--- src/rtl/ifu_bht_update_ctl_if.sv ---
// Branch-resolution update bus between EXU and the IFU BHT update controller,
// together with the BHT write port and the statistics the controller exports.
interface ifu_bht_update_ctl_if #(
  parameter int BHT_IDX_W = 8
);
  logic                 upd_valid;
  logic [BHT_IDX_W-1:0] upd_index;
  logic                 upd_way;
  logic [1:0]           upd_hist;
  logic                 upd_ataken;
  logic                 upd_misp;
  logic                 bht_rd_busy;
  logic                 stat_clr;
  logic                 bht_wr_en;
  logic [BHT_IDX_W-1:0] bht_wr_addr;
  logic                 bht_wr_way;
  logic [1:0]           bht_wr_data;
  logic                 fifo_full;
  logic [31:0]          upd_cnt;
  logic [31:0]          misp_cnt;
  logic [15:0]          drop_cnt;

  modport master (
    output upd_valid, upd_index, upd_way, upd_hist, upd_ataken, upd_misp,
    output bht_rd_busy, stat_clr,
    input  bht_wr_en, bht_wr_addr, bht_wr_way, bht_wr_data,
    input  fifo_full, upd_cnt, misp_cnt, drop_cnt
  );

  modport slave (
    input  upd_valid, upd_index, upd_way, upd_hist, upd_ataken, upd_misp,
    input  bht_rd_busy, stat_clr,
    output bht_wr_en, bht_wr_addr, bht_wr_way, bht_wr_data,
    output fifo_full, upd_cnt, misp_cnt, drop_cnt
  );
endinterface

--- src/rtl/ifu_bht_update_ctl.sv ---
// Buffers resolved-branch BHT updates in a small coalescing FIFO and drains them
// to the BHT write port whenever fetch is not reading the array; keeps branch stats.
module ifu_bht_update_ctl #(
  parameter int BHT_IDX_W = 8,
  parameter int DEPTH     = 4
) (
  input  logic                 clk,
  input  logic                 rst_l,
  ifu_bht_update_ctl_if.slave  bus
);

  localparam int PTR_W = $clog2(DEPTH);
  localparam int CNT_W = PTR_W + 1;
  localparam logic [PTR_W-1:0] PTR_ONE  = PTR_W'(1);
  localparam logic [CNT_W-1:0] CNT_ONE  = CNT_W'(1);
  localparam logic [CNT_W-1:0] CNT_FULL = CNT_W'(DEPTH);

  typedef struct packed {
    logic [BHT_IDX_W-1:0] index;
    logic                 way;
    logic [1:0]           hist;
  } entry_t;

  entry_t             mem_q [DEPTH];
  logic [PTR_W-1:0]   rd_ptr_q, wr_ptr_q, tail_ptr;
  logic [CNT_W-1:0]   count_q, count_d;
  logic               full_q;
  logic [31:0]        upd_cnt_q, misp_cnt_q;
  logic [15:0]        drop_cnt_q;

  entry_t head, newest;
  logic   empty, at_cap, pop, newest_hit, coalesce, push, drop;

  // NOTE: every always_comb output gets a default first so no path can infer a latch.
  always_comb begin
    empty      = (count_q == '0);
    at_cap     = (count_q == CNT_FULL);
    tail_ptr   = wr_ptr_q - PTR_ONE;
    head       = mem_q[rd_ptr_q];
    newest     = mem_q[tail_ptr];
    pop        = ~empty & ~bus.bht_rd_busy;
    newest_hit = ~empty & (newest.index == bus.upd_index) & (newest.way == bus.upd_way);
    // A matching newest entry that is leaving this cycle cannot absorb the update.
    coalesce   = bus.upd_valid & newest_hit & ~(pop & (count_q == CNT_ONE));
    push       = bus.upd_valid & ~coalesce & (~at_cap | pop);
    drop       = bus.upd_valid & ~coalesce & ~push;
    count_d    = count_q;
    if (push & ~pop)      count_d = count_q + CNT_ONE;
    else if (pop & ~push) count_d = count_q - CNT_ONE;
  end

  // NOTE: the storage array has no reset; occupancy gates every read, so stale data is never used.
  always_ff @(posedge clk) begin
    if (push) begin
      mem_q[wr_ptr_q] <= '{index: bus.upd_index, way: bus.upd_way, hist: bus.upd_hist};
    end else if (coalesce) begin
      mem_q[tail_ptr].hist <= bus.upd_hist;
    end
  end

  // NOTE: state registers use non-blocking assignments so every flop samples pre-edge values.
  always_ff @(posedge clk or negedge rst_l) begin
    if (!rst_l) begin
      rd_ptr_q   <= '0;
      wr_ptr_q   <= '0;
      count_q    <= '0;
      full_q     <= 1'b0;
      upd_cnt_q  <= '0;
      misp_cnt_q <= '0;
      drop_cnt_q <= '0;
    end else begin
      if (pop)  rd_ptr_q <= rd_ptr_q + PTR_ONE;
      if (push) wr_ptr_q <= wr_ptr_q + PTR_ONE;
      count_q <= count_d;
      full_q  <= (count_d == CNT_FULL);

      if (bus.stat_clr) begin
        upd_cnt_q  <= '0;
        misp_cnt_q <= '0;
        drop_cnt_q <= '0;
      end else begin
        if (bus.upd_valid)                upd_cnt_q  <= upd_cnt_q + 32'd1;
        if (bus.upd_valid & bus.upd_misp) misp_cnt_q <= misp_cnt_q + 32'd1;
        if (drop && drop_cnt_q != 16'hFFFF) drop_cnt_q <= drop_cnt_q + 16'd1;
      end
    end
  end

  // Actual-taken travels with the update for debug visibility only.
  logic unused_ataken;
  assign unused_ataken = bus.upd_ataken;

  assign bus.bht_wr_en   = pop;
  assign bus.bht_wr_addr = empty ? '0   : head.index;
  assign bus.bht_wr_way  = empty ? 1'b0 : head.way;
  assign bus.bht_wr_data = empty ? 2'b0 : head.hist;
  assign bus.fifo_full   = full_q;
  assign bus.upd_cnt     = upd_cnt_q;
  assign bus.misp_cnt    = misp_cnt_q;
  assign bus.drop_cnt    = drop_cnt_q;

endmodule

--- src/flat_wrapper.sv ---
// flat-port wrapper written by rule: the top's interface ports become plain ports
module ifu_bht_update_ctl_flat 
#(
  parameter int BHT_IDX_W = 8,
  parameter int DEPTH     = 4
)
  (clk, rst_l, bus_upd_valid, bus_upd_index, bus_upd_way, bus_upd_hist, bus_upd_ataken, bus_upd_misp, bus_bht_rd_busy, bus_stat_clr, bus_bht_wr_en, bus_bht_wr_addr, bus_bht_wr_way, bus_bht_wr_data, bus_fifo_full, bus_upd_cnt, bus_misp_cnt, bus_drop_cnt);
  ifu_bht_update_ctl_if #(.BHT_IDX_W(BHT_IDX_W)) bus_i ();
  input  logic clk;
  input  logic rst_l;
  input wire logic [$bits(bus_i.upd_valid)-1:0] bus_upd_valid;
  input wire logic [$bits(bus_i.upd_index)-1:0] bus_upd_index;
  input wire logic [$bits(bus_i.upd_way)-1:0] bus_upd_way;
  input wire logic [$bits(bus_i.upd_hist)-1:0] bus_upd_hist;
  input wire logic [$bits(bus_i.upd_ataken)-1:0] bus_upd_ataken;
  input wire logic [$bits(bus_i.upd_misp)-1:0] bus_upd_misp;
  input wire logic [$bits(bus_i.bht_rd_busy)-1:0] bus_bht_rd_busy;
  input wire logic [$bits(bus_i.stat_clr)-1:0] bus_stat_clr;
  output wire logic [$bits(bus_i.bht_wr_en)-1:0] bus_bht_wr_en;
  output wire logic [$bits(bus_i.bht_wr_addr)-1:0] bus_bht_wr_addr;
  output wire logic [$bits(bus_i.bht_wr_way)-1:0] bus_bht_wr_way;
  output wire logic [$bits(bus_i.bht_wr_data)-1:0] bus_bht_wr_data;
  output wire logic [$bits(bus_i.fifo_full)-1:0] bus_fifo_full;
  output wire logic [$bits(bus_i.upd_cnt)-1:0] bus_upd_cnt;
  output wire logic [$bits(bus_i.misp_cnt)-1:0] bus_misp_cnt;
  output wire logic [$bits(bus_i.drop_cnt)-1:0] bus_drop_cnt;
  assign bus_i.upd_valid = bus_upd_valid;
  assign bus_i.upd_index = bus_upd_index;
  assign bus_i.upd_way = bus_upd_way;
  assign bus_i.upd_hist = bus_upd_hist;
  assign bus_i.upd_ataken = bus_upd_ataken;
  assign bus_i.upd_misp = bus_upd_misp;
  assign bus_i.bht_rd_busy = bus_bht_rd_busy;
  assign bus_i.stat_clr = bus_stat_clr;
  assign bus_bht_wr_en = bus_i.bht_wr_en;
  assign bus_bht_wr_addr = bus_i.bht_wr_addr;
  assign bus_bht_wr_way = bus_i.bht_wr_way;
  assign bus_bht_wr_data = bus_i.bht_wr_data;
  assign bus_fifo_full = bus_i.fifo_full;
  assign bus_upd_cnt = bus_i.upd_cnt;
  assign bus_misp_cnt = bus_i.misp_cnt;
  assign bus_drop_cnt = bus_i.drop_cnt;
  ifu_bht_update_ctl #(.BHT_IDX_W(BHT_IDX_W), .DEPTH(DEPTH)) u_core (.clk(clk), .rst_l(rst_l), .bus(bus_i));
endmodule
--- config.mk ---
export PLATFORM = ihp-sg13g2
export DESIGN_NAME = ifu_bht_update_ctl_flat
export DESIGN_NICKNAME = d
export VERILOG_FILES = /design/src/rtl/ifu_bht_update_ctl_if.sv /design/src/rtl/ifu_bht_update_ctl.sv /design/src/flat_wrapper.sv
export SDC_FILE = /design/constraint.sdc
export NUM_CORES = 1
export LEC_CHECK = 0
export BUFFER_PORTS_ARGS = -buffer_cell sg13g2_buf_2
export CAP_MARGIN = 10
export CORE_MARGIN = 22
export CORE_UTILIZATION = 58
export CTS_CLUSTER_DIAMETER = 30
export CTS_CLUSTER_SIZE = 7
export DETAILED_ROUTE_END_ITERATION = 7
export PLACE_DENSITY_LB_ADDON = 0.05
export REMOVE_ABC_BUFFERS = 1
export SLEW_MARGIN = 20
export SYNTH_ARGS = -nofsm -noshare
export SYNTH_HDL_FRONTEND = slang
export SYNTH_SLANG_ARGS = --single-unit
--- constraint.sdc ---
create_clock -name clk -period 1.8 [get_ports clk]
set_input_delay 0.27 -clock clk [delete_from_list [all_inputs] [get_ports clk]]
set_output_delay 0.27 -clock clk [all_outputs]
set_load 0.01 [all_outputs]
==> out/results.ini, run 1 <==
[run_status]
result_of_the_run = complete, but fails checks
violations = fanout limit

[layout]
multi_input_area_sq_um = 5820
num-nets-final = 921
antennaDiodeCount = 0
final.fill_count = 979
area_growth_from_synthesis_to_layout_pct = 23.2
seqCellArea_sq_um = 6470
fraction_of_layout_instances_using_a_drive_strength_above_1 = 0.211
final_cell_area_sq_um = 15900

[detailed_routing]
postRouteWirelength_mm = 24.6
post_drt_wl_per_cell_microns = 27.2
drc = 0
first_pass_detailed_route_iteration_total = 6
route.top_layer_used = Metal4
metal4_length_microns = 556
vias = 5391
vias_per_cell = 5.96
wl_metal2_mm = 13.4
drt.antenna.violating_nets = 0
dr.first_iter.drc_count = 291
detailroute.wirelength.metal3_mm = 10.6

[logic_synthesis]
synth_cell_type_count = 34
ys.warnings.count = 1
yosys_register_bits = 132
yosys.area_share.simple = 0.192
synth_comb_area_leader = simple AND/OR/NAND/NOR gates
yosysSeqAreaShare = 0.500
synth_compound_gate_area_share = 0.0227
synth_xor_area_frac = 0.0876
synth.avg_cell_area_sq_um = 19.4
syn_inst = 666
syn-cell-area_sq_um = 12900
synth.area.mux_share = 0.147

[timing]
timing.final.max_slew_violations = 0
worst_rel_slew_slack = 0.878
period_needed_ps = 1750
slew_at_the_pin_closest_to_its_max_slew_limit_ps = 305
drv_fanout = 1
fmaxAchievable_mhz = 571
fin_hold_ws_ps = 123
number_of_hold_slack_violations_in_the_final_timing_report = 0
timing.clock.skew_ps = 6.01
post-route-period-util = 0.972
setup_slack_ps = 50.1
report.final.setup_viol = 0

[placement]
placed_area_sq_um = 14300
io_buffers = 109
globalplace.congestion = 0.531
place_worst_setup_slack_ps = -19.2
dpl.hpwl_mm = 18.1

[clocking]
cts.sinks = 132
clockRootBuffer = sg13g2_buf_8
ctsHoldBuffers = 0
cts_max_path_buffers = 3
cts_tree = built
worst_setup_hold_path_clk_slew_ps = 30
clkLatencyLatePin_ps = 370
clock_tree.htree_level_count = 5
cts_inserted_buffers = 49

[power]
cellLeakagePower_nw = 489
share_seq_of_total_power = 0.458
power.combinational.fraction = 0.210
intPower_mw = 8.80
clockPowerShare = 0.332
power_switching_mw = 2.36
ir_drop_v = 0.0136
cellPowerDensity_nw_per_um2 = 701
switching_share = 0.212

[critical_path]
timing.critical_path.from = u_core.wr_ptr_q[0]
reg2reg_slack_ps = 50
critical_path.endpoint = u_core.mem_q[0][4]
critPathLaunchType = flip-flop
reg2reg_depth = 9
r2r_end = u_core.mem_q[0][4]
timing.critical_path.required_ps = 2050
critical_path.endpoint_type = flip-flop
cp_data_arrival_time_ps = 2000
r2r-start = u_core.wr_ptr_q[0]
crit_type = reg -> reg
crit_path_max_fanout = 8

[floorplan]
coreArea_sq_um = 21900
initial_utilization = 0.589
floorplan.die_area_sq_um = 37300
num_rows = 39
ios = 111
die_width_microns = 193
die_h_microns = 193
num_tap_cells = 0

[global_route]
number_of_global_route_vias_before_repair = 5661
grt_first_pass_wirelength_mm = 38.1
grt_antenna_before_repair = 0
globalRouteTotalUtil = 0.0893
grt_start_max_net_pins = 17
overflow = 0

[hold_path]
min_from = bus_upd_hist[1]
depth_of_the_worst_hold_timing_path = 2
holdCritPathClass = in -> reg

[run]
max-cap-violations = 0

[cell families after synthesis]
kind of cell,after synthesis
compound gates,27
xor+xnor,78
buf+inv,68
flops,132
mux,88
other cells,1
simple gates,272
[layout by cell type, fill, tap and decap left out, types with 16 or more instances in the layout]
master,synthesis,layout
sg13g2_buf_16,2,16
sg13g2_tiehi,1,44
sg13g2_nor2b_1,26,26
sg13g2_dfrbpq_1,132,131
sg13g2_nor2_1,91,89
sg13g2_xor2_1,41,41
sg13g2_xnor2_1,37,37
sg13g2_nand3_1,28,28
sg13g2_buf_2,7,121
sg13g2_nand4_1,25,25
sg13g2_buf_1,28,63
sg13g2_nand2_1,33,33
sg13g2_inv_1,21,25
sg13g2_mux2_1,73,73
sg13g2_buf_8,3,37
[cell type report]
type,count,share of cell area
flip-flops and latches,132,0.406
multi-input cells,465,0.365
repair buffers,190,0.105
clock buffers,49,0.0945
tie cells,44,0.0201
inverters,21,0.00718
clock inverters,4,0.00137
[registers in the layout (all words and copies together), names as in the netlist]
| name | flops |
|---|---|
| u_core.bus.drop_cnt | 16 |
| u_core.bus.fifo_full | 1 |
| u_core.bus.misp_cnt | 32 |
| u_core.bus.upd_cnt | 32 |
| u_core.count_q | 3 |
| u_core.mem_q | 44 |
| u_core.rd_ptr_q | 2 |
| u_core.wr_ptr_q | 2 |
[how the worst min path moves through the flow]
stage	end	slack, ps
after floorplan	u_core.mem_q[1][0]	300
after global placement	u_core.count_q[0]	280
after detailed placement	u_core.count_q[0]	290
after CTS	u_core.mem_q[0][1]	110
after global routing	u_core.mem_q[3][1]	90
final	u_core.mem_q[0][1]	120
[power groups by stage]
stage                     Sequential (mW)  Combinational (mW)  Clock [mW]
after floorplan                      5.12                1.55           0
after global routing                 5.16                2.53        3.89
final                                5.11                2.35        3.71
after global placement               5.11                2.25           0
after CTS                            5.11                2.34        3.74
after detailed placement             5.13                2.31           0
[Yosys cell counts]
master           count  area, sq um
sg13g2_dfrbpq_1    132         6470
sg13g2_nor2_1       91          660
sg13g2_mux2_1       73         1320
sg13g2_xor2_1       41          595
sg13g2_xnor2_1      37          537
sg13g2_nand2_1      33          240
sg13g2_buf_1        28          203
sg13g2_nand3_1      28          254
sg13g2_nor2b_1      26          236
sg13g2_nand4_1      25          272
sg13g2_inv_1        21          114
sg13g2_mux4_1       15          572
sg13g2_nor3_1       15          136
sg13g2_and2_1       13          118
sg13g2_and4_1       13          189
sg13g2_nor4_1       11          120
sg13g2_a21oi_1       8         72.6
sg13g2_o21ai_1       8         72.6
sg13g2_buf_2         7         63.5
sg13g2_buf_4         7          102
sg13g2_a21o_1        6         76.2
sg13g2_nor4_2        4         87.1
sg13g2_a21oi_2       3         43.5
sg13g2_and3_1        3         38.1
sg13g2_buf_8         3         70.8
sg13g2_nor3_2        3         49.0
sg13g2_a221oi_1      2         29.0
sg13g2_buf_16        2         90.7
sg13g2_nand2b_1      2         18.1
sg13g2_or3_1         2         25.4
sg13g2_nand3b_1      1         12.7
sg13g2_nor2_2        1         10.9
sg13g2_or4_1         1         14.5
sg13g2_tiehi         1         7.26
[timing repair]
action / in CTS / in global routing
setup buffers: 1 / 8
resized for setup: 1 / 9
hold endpoints to repair: 0 / 0
gates cloned: 0 / 0
setup endpoints to repair: 36 / 54
pin swaps: 1 / 9
[per-stage QoR]
step,total power [mW],setup TNS (ps),utilization,cells
6_report,11.2,0,0.726,905
5_1_grt,11.6,-349,0.726,905
4_1_cts,11.2,0,0.722,897
3_5_place_dp,7.44,-102,0.652,843
3_3_place_gp,7.36,0,0.652,843
2_1_floorplan,6.67,-8710,-,662
[routing by layer]
metal,vias up,track usage
Metal3,101,0.137
Metal1,2842,-
Metal2,2448,0.229
Metal4,0,0.00110
Metal5,-,0
[worst max-delay path: stages (launching register included)]
cell,delay [ps]
sg13g2_dfrbpq_2,200
sg13g2_buf_4,130
sg13g2_mux2_1,180
sg13g2_xnor2_1,90
sg13g2_nand4_1,160
sg13g2_buf_1,110
sg13g2_mux2_1,150
sg13g2_o21ai_1,210
sg13g2_buf_4,220
sg13g2_mux2_1,180
Note: power is estimated with default switching activity, not from simulation.
==> run 2, diff against run 1 <==
--- a/config.mk
+++ b/config.mk
@@ -8,10 +8,12 @@
 export BUFFER_PORTS_ARGS = -buffer_cell sg13g2_buf_2
 export CAP_MARGIN = 10
 export CORE_MARGIN = 22
-export CORE_UTILIZATION = 58
+export CORE_UTILIZATION = 59
+export CTS_BUF_LIST = sg13g2_buf_4 sg13g2_buf_8
 export CTS_CLUSTER_DIAMETER = 30
 export CTS_CLUSTER_SIZE = 7
 export DETAILED_ROUTE_END_ITERATION = 7
+export HOLD_SLACK_MARGIN = 0.15
 export PLACE_DENSITY_LB_ADDON = 0.05
 export REMOVE_ABC_BUFFERS = 1
 export SLEW_MARGIN = 20
==> constraint.sdc (replaced) <==
create_clock -name clk -period 1.95 [get_ports clk]
set_input_delay 0.2925 -clock clk [delete_from_list [all_inputs] [get_ports clk]]
set_output_delay 0.2925 -clock clk [all_outputs]
set_load 0.01 [all_outputs]
==> out/results.ini, run 2 (synthesized netlist as in run 1, its figures left out) <==
[power]
cellPowerDensity_nw_per_um2 = 619  ; was 701 nW/um^2
switching_share = 0.214  ; was 0.212
clockPowerShare = 0.285  ; was 0.332
intPower_mw = 7.51  ; was 8.80 mW
ir_drop_v = 0.00681  ; was 0.0136 V
cellLeakagePower_nw = 468  ; was 489 nW
power.combinational.fraction = 0.223  ; was 0.210
share_seq_of_total_power = 0.493  ; was 0.458
power_switching_mw = 2.04  ; was 2.36 mW

[timing]
grt_setup_unrepaired = false
worst_rel_slew_slack = 0.857  ; was 0.878
report.final.setup_viol = 0  ; unchanged
period_needed_ps = 1810  ; was 1750 ps
setup_slack_ps = 138  ; was 50.1 ps
drv_fanout = 1  ; unchanged
timing.clock.skew_ps = 8.26  ; was 6.01 ps
timing.final.max_slew_violations = 0  ; unchanged
fmaxAchievable_mhz = 552  ; was 571 MHz
post-route-period-util = 0.929  ; was 0.972
number_of_hold_slack_violations_in_the_final_timing_report = 0  ; unchanged
slew_at_the_pin_closest_to_its_max_slew_limit_ps = 358  ; was 305 ps

[placement]
placed_area_sq_um = 14300  ; about the same
place_worst_setup_slack_ps = 45.2  ; was -19.2 ps
io_buffers = 109  ; unchanged
dpl.hpwl_mm = 18.4  ; was 18.1 mm
globalplace.congestion = 0.523  ; was 0.531
placedCellCount = 840  ; was 843

[detailed_routing]
detailroute.wirelength.metal3_mm = 10.3  ; was 10.6 mm
vias_per_cell = 6.06  ; was 5.96
post_drt_wl_per_cell_microns = 27.0  ; was 27.2 microns
drt.antenna.violating_nets = 0  ; unchanged
drc = 0  ; unchanged
first_pass_detailed_route_iteration_total = 4  ; was 6
postRouteWirelength_mm = 24.1  ; was 24.6 mm
dr.first_iter.drc_count = 294  ; was 291
wl_metal2_mm = 13.2  ; was 13.4 mm
metal4_length_microns = 580  ; was 556 microns
vias = 5422  ; was 5,391

[run_status]
result_of_the_run = complete, but fails checks  ; unchanged
violations = fanout limit  ; unchanged

[critical_path]
critPathLaunchType = flip-flop  ; unchanged
worst_path_largest_cell_delay_ps = 300  ; was 220 ps
critical_path.endpoint_type = flip-flop  ; unchanged
crit_path_max_fanout = 8  ; unchanged
critPathMostFrequentCell = sg13g2_and4_1  ; was sg13g2_mux2_1
cp_data_arrival_time_ps = 1990  ; was 2000 ps
critical_path.slowest_cell = sg13g2_and4_1  ; was sg13g2_buf_4
crit_chain = and4_1 -> nand4_1 -> nor4_2 -> and4_1 -> buf_1 -> nor4_1 -> mux2_1  ; was buf_4 -> mux2_1 -> xnor2_1 -> nand4_1 -> buf_1 -> mux2_1 -> o21ai_1 -> buf_4 -> mux2_1
timing.critical_path.required_ps = 2130  ; was 2050 ps
reg2reg_depth = 7  ; was 9
crit_type = reg -> reg  ; unchanged

[clocking]
post_cts.resized_instances = 0  ; was 1
clkLatencyLatePin_ps = 300  ; was 370 ps
cts.sinks = 132  ; unchanged
clock_tree.htree_level_count = 5  ; unchanged
clockRootBuffer = sg13g2_buf_8  ; unchanged
worst_setup_hold_path_clk_slew_ps = 20  ; was 30 ps
cts_inserted_buffers = 49  ; unchanged
cts_tree = built  ; unchanged
cts_max_path_buffers = 3  ; unchanged

[global_route]
number_of_global_route_vias_before_repair = 5580  ; was 5,661
grt_antenna_before_repair = 0  ; unchanged
overflow = 0  ; unchanged
globalRouteTotalUtil = 0.0891  ; was 0.0893
grt_first_pass_wirelength_mm = 37.7  ; was 38.1 mm
grt_start_max_net_pins = 17  ; unchanged

[layout]
most_common_cell_after_layout_fill_and_taps_aside = sg13g2_dfrbpq_1  ; unchanged
area_growth_from_synthesis_to_layout_pct = 19.6  ; was 23.2%
num-nets-final = 911  ; was 921
layout.cells.most_common_list = sg13g2_dfrbpq_1, sg13g2_buf_2, sg13g2_nor2_1  ; unchanged
most_flops_register = u_core.mem_q  ; unchanged
final-instance-count-excl-fill = 895  ; was 905
final_cell_area_sq_um = 15400  ; was 15,900 sq um
flip_flop_count_of_the_largest_register_after_layout = 44  ; unchanged
fraction_of_layout_instances_using_a_drive_strength_above_1 = 0.203  ; was 0.211
antennaDiodeCount = 0  ; unchanged

[hold_path]
depth_of_the_worst_hold_timing_path = 2  ; unchanged
holdCritPathClass = in -> reg  ; unchanged

[floorplan]
num_rows = 38  ; was 39
coreArea_sq_um = 21200  ; was 21,900 sq um
floorplan.die_area_sq_um = 36900  ; was 37,300 sq um
initial_utilization = 0.608  ; was 0.589
num_tap_cells = 0  ; unchanged
ios = 111  ; unchanged
die_width_microns = 192  ; was 193 microns
die_h_microns = 192  ; was 193 microns

[run]
max-cap-violations = 0  ; unchanged

-- run 2: worst max-delay path, delay by kind of cell, from the launching register on --
family	cells	cell delay, ps
buffers and inverters	1	190
flip-flops	1	240
multiplexers	1	150
AND/OR/NAND/NOR	5	1100
-- run 2: power groups by stage --
| stage | Combinational [mW] | Sequential [mW] | Clock [mW] |
|---|---|---|---|
| 2_1_floorplan | 1.43 | 4.72 | 0 |
| 6_report | 2.13 | 4.71 | 2.72 |
| 4_1_cts | 2.14 | 4.71 | 2.75 |
| 3_5_place_dp | 2.12 | 4.74 | 0 |
| 3_3_place_gp | 2.10 | 4.71 | 0 |
| 5_1_grt | 2.29 | 4.75 | 2.88 |
-- run 2: area by class of cell --
cell class / instances / area, sq um
inverters: 21 / 114
clock buffers: 49 / 1160
clock inverters: 4 / 21.8
tie cells: 44 / 319
repair buffers: 180 / 1570
flip-flops and latches: 132 / 6470
multi-input cells: 465 / 5800
fillers: 930 / 5790
-- run 2: final timing paths --
check | startpoint | to | slack, ps
worst max register to register | u_core.bus.drop_cnt[0] | u_core.bus.drop_cnt[9] | 140
worst min register to register | u_core.mem_q[2][0] | u_core.mem_q[2][0] | 320
worst min-delay path | bus_stat_clr | u_core.bus.upd_cnt[9] | 210
worst max-delay path | u_core.bus.drop_cnt[0] | u_core.bus.drop_cnt[9] | 140
min in group asynchronous | rst_l | u_core.bus.misp_cnt[1] | 240
max in group asynchronous | rst_l | u_core.bus.upd_cnt[21] | 1160
-- run 2: what timing repair did --
action                                  in CTS  in global routing
endpoints found under the setup margin       0                 14
setup buffers                                0                  2
hold buffers                                 0                  0
-- run 2: through the flow --
step	setup TNS, ps	util	hold slack (ps)	power (mW)
floorplan	-2820	-	299	6.15
global placement	0	0.671	303	6.80
detailed placement	0	0.671	313	6.85
CTS	0	0.727	195	9.59
global route	0	0.727	189	9.92
finish	0	0.727	208	9.55
-- run 2: per-layer routing --
| metal | GRT usage | up-vias | share of wire |
|---|---|---|---|
| Metal1 | - | 2836 | - |
| Metal2 | 0.234 | 2477 | 0.55 |
| Metal3 | 0.134 | 105 | 0.43 |
| Metal4 | 0 | 4 | 0.024 |
| Metal5 | 0 | - | 0.00058 |
==> run 3, diff against run 2 <==
--- a/config.mk
+++ b/config.mk
@@ -8,13 +8,14 @@
 export BUFFER_PORTS_ARGS = -buffer_cell sg13g2_buf_2
 export CAP_MARGIN = 10
 export CORE_MARGIN = 22
-export CORE_UTILIZATION = 59
+export CORE_UTILIZATION = 53
 export CTS_BUF_LIST = sg13g2_buf_4 sg13g2_buf_8
 export CTS_CLUSTER_DIAMETER = 30
 export CTS_CLUSTER_SIZE = 7
 export DETAILED_ROUTE_END_ITERATION = 7
 export HOLD_SLACK_MARGIN = 0.15
 export PLACE_DENSITY_LB_ADDON = 0.05
+export RECOVER_POWER = 100
 export REMOVE_ABC_BUFFERS = 1
 export SLEW_MARGIN = 20
 export SYNTH_ARGS = -nofsm -noshare
==> constraint.sdc (replaced) <==
create_clock -name clk -period 1.59 [get_ports clk]
set_input_delay 0.2385 -clock clk [delete_from_list [all_inputs] [get_ports clk]]
set_output_delay 0.2385 -clock clk [all_outputs]
set_load 0.01 [all_outputs]
==> out/results.ini, run 3 (synthesized netlist as in run 1, its figures left out) <==
[layout]
most_flops_register = u_core.mem_q  ; unchanged
layout.cells.most_common_list = sg13g2_buf_1, sg13g2_dfrbpq_1, sg13g2_nor2_1  ; was sg13g2_dfrbpq_1, sg13g2_buf_2, sg13g2_nor2_1
area_growth_from_synthesis_to_layout_pct = 23.4  ; was 19.6%
num-nets-final = 956  ; was 911
fraction_of_layout_instances_using_a_drive_strength_above_1 = 0.139  ; was 0.203
antennaDiodeCount = 0  ; unchanged
final_cell_area_sq_um = 15900  ; was 15,400 sq um
most_common_cell_after_layout_fill_and_taps_aside = sg13g2_buf_1  ; was sg13g2_dfrbpq_1
flip_flop_count_of_the_largest_register_after_layout = 44  ; unchanged
final.fill_count = 1178  ; was 930

[timing]
number_of_hold_slack_violations_in_the_final_timing_report = 0  ; unchanged
fin_hold_ws_ps = 168  ; was 208 ps
report.final.setup_viol = 50  ; was 0
period_needed_ps = 1700  ; was 1810 ps
slew_at_the_pin_closest_to_its_max_slew_limit_ps = 273  ; was 358 ps
grt_setup_unrepaired = true  ; was false
post-route-period-util = 1.07  ; was 0.929
timing.clock.skew_ps = 6.30  ; was 8.26 ps
timing.final.max_slew_violations = 0  ; unchanged
drv_fanout = 1  ; unchanged
setup_slack_ps = -111  ; was 138 ps
worst_rel_slew_slack = 0.891  ; was 0.857
fmaxAchievable_mhz = 588  ; was 552 MHz

[floorplan]
ios = 111  ; unchanged
num_tap_cells = 0  ; unchanged
num_rows = 41  ; was 38
die_h_microns = 200  ; was 192 microns
die_width_microns = 200  ; was 192 microns
initial_utilization = 0.534  ; was 0.608
coreArea_sq_um = 24200  ; was 21,200 sq um
floorplan.die_area_sq_um = 40100  ; was 36,900 sq um

[critical_path]
critical_path.endpoint_type = flip-flop  ; unchanged
cp_data_arrival_time_ps = 1860  ; was 1990 ps
critPathLaunchType = flip-flop  ; unchanged
timing.critical_path.required_ps = 1750  ; was 2130 ps
reg2reg_depth = 12  ; was 7
crit_type = reg -> reg  ; unchanged
crit_path_max_fanout = 8  ; unchanged

[power]
power_switching_mw = 2.57  ; was 2.04 mW
cellPowerDensity_nw_per_um2 = 747  ; was 619 nW/um^2
share_seq_of_total_power = 0.483  ; was 0.493
intPower_mw = 9.34  ; was 7.51 mW
switching_share = 0.216  ; was 0.214
finalPower_mw = 11.9  ; was 9.55 mW
ir_drop_v = 0.0105  ; was 0.00681 V
cellLeakagePower_nw = 617  ; was 468 nW
power.combinational.fraction = 0.235  ; was 0.223
clockPowerShare = 0.282  ; was 0.285

[detailed_routing]
first_pass_detailed_route_iteration_total = 4  ; unchanged
drt.antenna.violating_nets = 0  ; unchanged
drc = 0  ; unchanged
post_drt_wl_per_cell_microns = 25.9  ; was 27.0 microns
detailroute.wirelength.metal3_mm = 10.2  ; was 10.3 mm
wl_metal2_mm = 13.7  ; was 13.2 mm
dr.first_iter.drc_count = 228  ; was 294
postRouteWirelength_mm = 24.4  ; was 24.1 mm
vias = 5468  ; was 5,422
metal4_length_microns = 445  ; was 580 microns
vias_per_cell = 5.82  ; was 6.06

[hold_path]
depth_of_the_worst_hold_timing_path = 2  ; unchanged
holdCritPathClass = in -> reg  ; unchanged

[clocking]
cts_tree = built  ; unchanged
clkLatencyLatePin_ps = 300  ; about the same
worst_setup_hold_path_clk_slew_ps = 20  ; about the same
cts_max_path_buffers = 3  ; unchanged
cts.sinks = 132  ; unchanged
clockRootBuffer = sg13g2_buf_8  ; unchanged
cts_inserted_buffers = 49  ; unchanged
clock_tree.htree_level_count = 5  ; unchanged

[global_route]
grt_antenna_before_repair = 0  ; unchanged
globalRouteTotalUtil = 0.0828  ; was 0.0891
grt_start_max_net_pins = 17  ; unchanged
grt_first_pass_wirelength_mm = 38.1  ; was 37.7 mm
overflow = 0  ; unchanged
number_of_global_route_vias_before_repair = 5690  ; was 5,580

[placement]
dpl.hpwl_mm = 18.5  ; was 18.4 mm
placed_area_sq_um = 14600  ; was 14,300 sq um
io_buffers = 109  ; unchanged
globalplace.congestion = 0.522  ; was 0.523

[run_status]
violations = fanout limit, setup timing  ; was fanout limit
result_of_the_run = complete, but fails checks  ; unchanged

[run]
max-cap-violations = 0  ; unchanged

-- run 3: cell count changes in the layout (fill, tap and decap cells not counted), sizes merged --
| cell | previous run | this run |
|---|---|---|
| buf | 229 | 270 |
| dlygate4sd2 | 0 | 1 |
| dlygate4sd3 | 0 | 3 |
-- run 3: path summary, 6_finish.rpt --
check	to	from	slack, ps
worst max-delay path	u_core.bus.drop_cnt[14]	u_core.wr_ptr_q[0]	-110
worst min-delay path	u_core.mem_q[3][10]	bus_upd_index[7]	170
worst max register to register	u_core.bus.drop_cnt[14]	u_core.wr_ptr_q[0]	-110
worst min register to register	u_core.mem_q[0][0]	u_core.mem_q[0][0]	320
max in group asynchronous	u_core.bus.upd_cnt[9]	rst_l	780
min in group asynchronous	u_core.bus.upd_cnt[28]	rst_l	280
-- run 3: routing by layer --
layer,global-route usage,vias up,share of wire
Metal1,-,2920,-
Metal2,0.215,2453,0.56
Metal3,0.126,95,0.42
Metal4,0.000565,0,0.018
Metal5,0,-,0
-- run 3: worst max-delay path, stage by stage (launching register included) --
cell             delay [ps]
sg13g2_dfrbpq_1         180
sg13g2_buf_8            100
sg13g2_buf_16            90
sg13g2_buf_1             80
sg13g2_mux2_1           170
sg13g2_xor2_1            70
sg13g2_nand2_1           80
sg13g2_and4_2           140
sg13g2_buf_1             80
sg13g2_a21oi_2          150
sg13g2_buf_2            120
sg13g2_nand4_1          130
sg13g2_a221oi_1         170
-- run 3: final cells by class --
cell class	instances	area, sq um	area share
clock buffer	49	1160	0.0725
clock inverter	4	21.8	0.00137
inverter	21	114	0.00717
multi-input combinational	465	5910	0.370
sequential	132	6470	0.406
tie	44	319	0.0200
timing repair buffer	225	1960	0.123
-- run 3: power by group through the flow --
stage / sequential, mW / combinational (mW) / clock, mW
2_1_floorplan: 5.79 / 1.75 / 0
6_report: 5.76 / 2.80 / 3.36
3_5_place_dp: 5.80 / 2.70 / 0
3_3_place_gp: 5.76 / 2.66 / 0
4_1_cts: 5.77 / 2.82 / 3.39
5_1_grt: 5.82 / 3.01 / 3.55
-- run 3: repair_timing --
| action | CTS | global route |
|---|---|---|
| endpoints found under the hold margin | 10 | 0 |
| hold buffers | 3 | 0 |
| resized for setup | 35 | 14 |
| setup buffers | 6 | 8 |
| endpoints found under the setup margin | 66 | 94 |
| pin swaps | 19 | 21 |
-- run 3: through the flow --
stage                     cells   util  worst slack (ps)  TNS [ps]
after floorplan             662      -              -497    -22120
after global placement      871  0.602              -127     -4960
after detailed placement    871  0.602              -152     -8330
after CTS                   932  0.664             -97.0     -2390
after global routing        940  0.660              -205     -9530
final                       940  0.660              -111     -2240
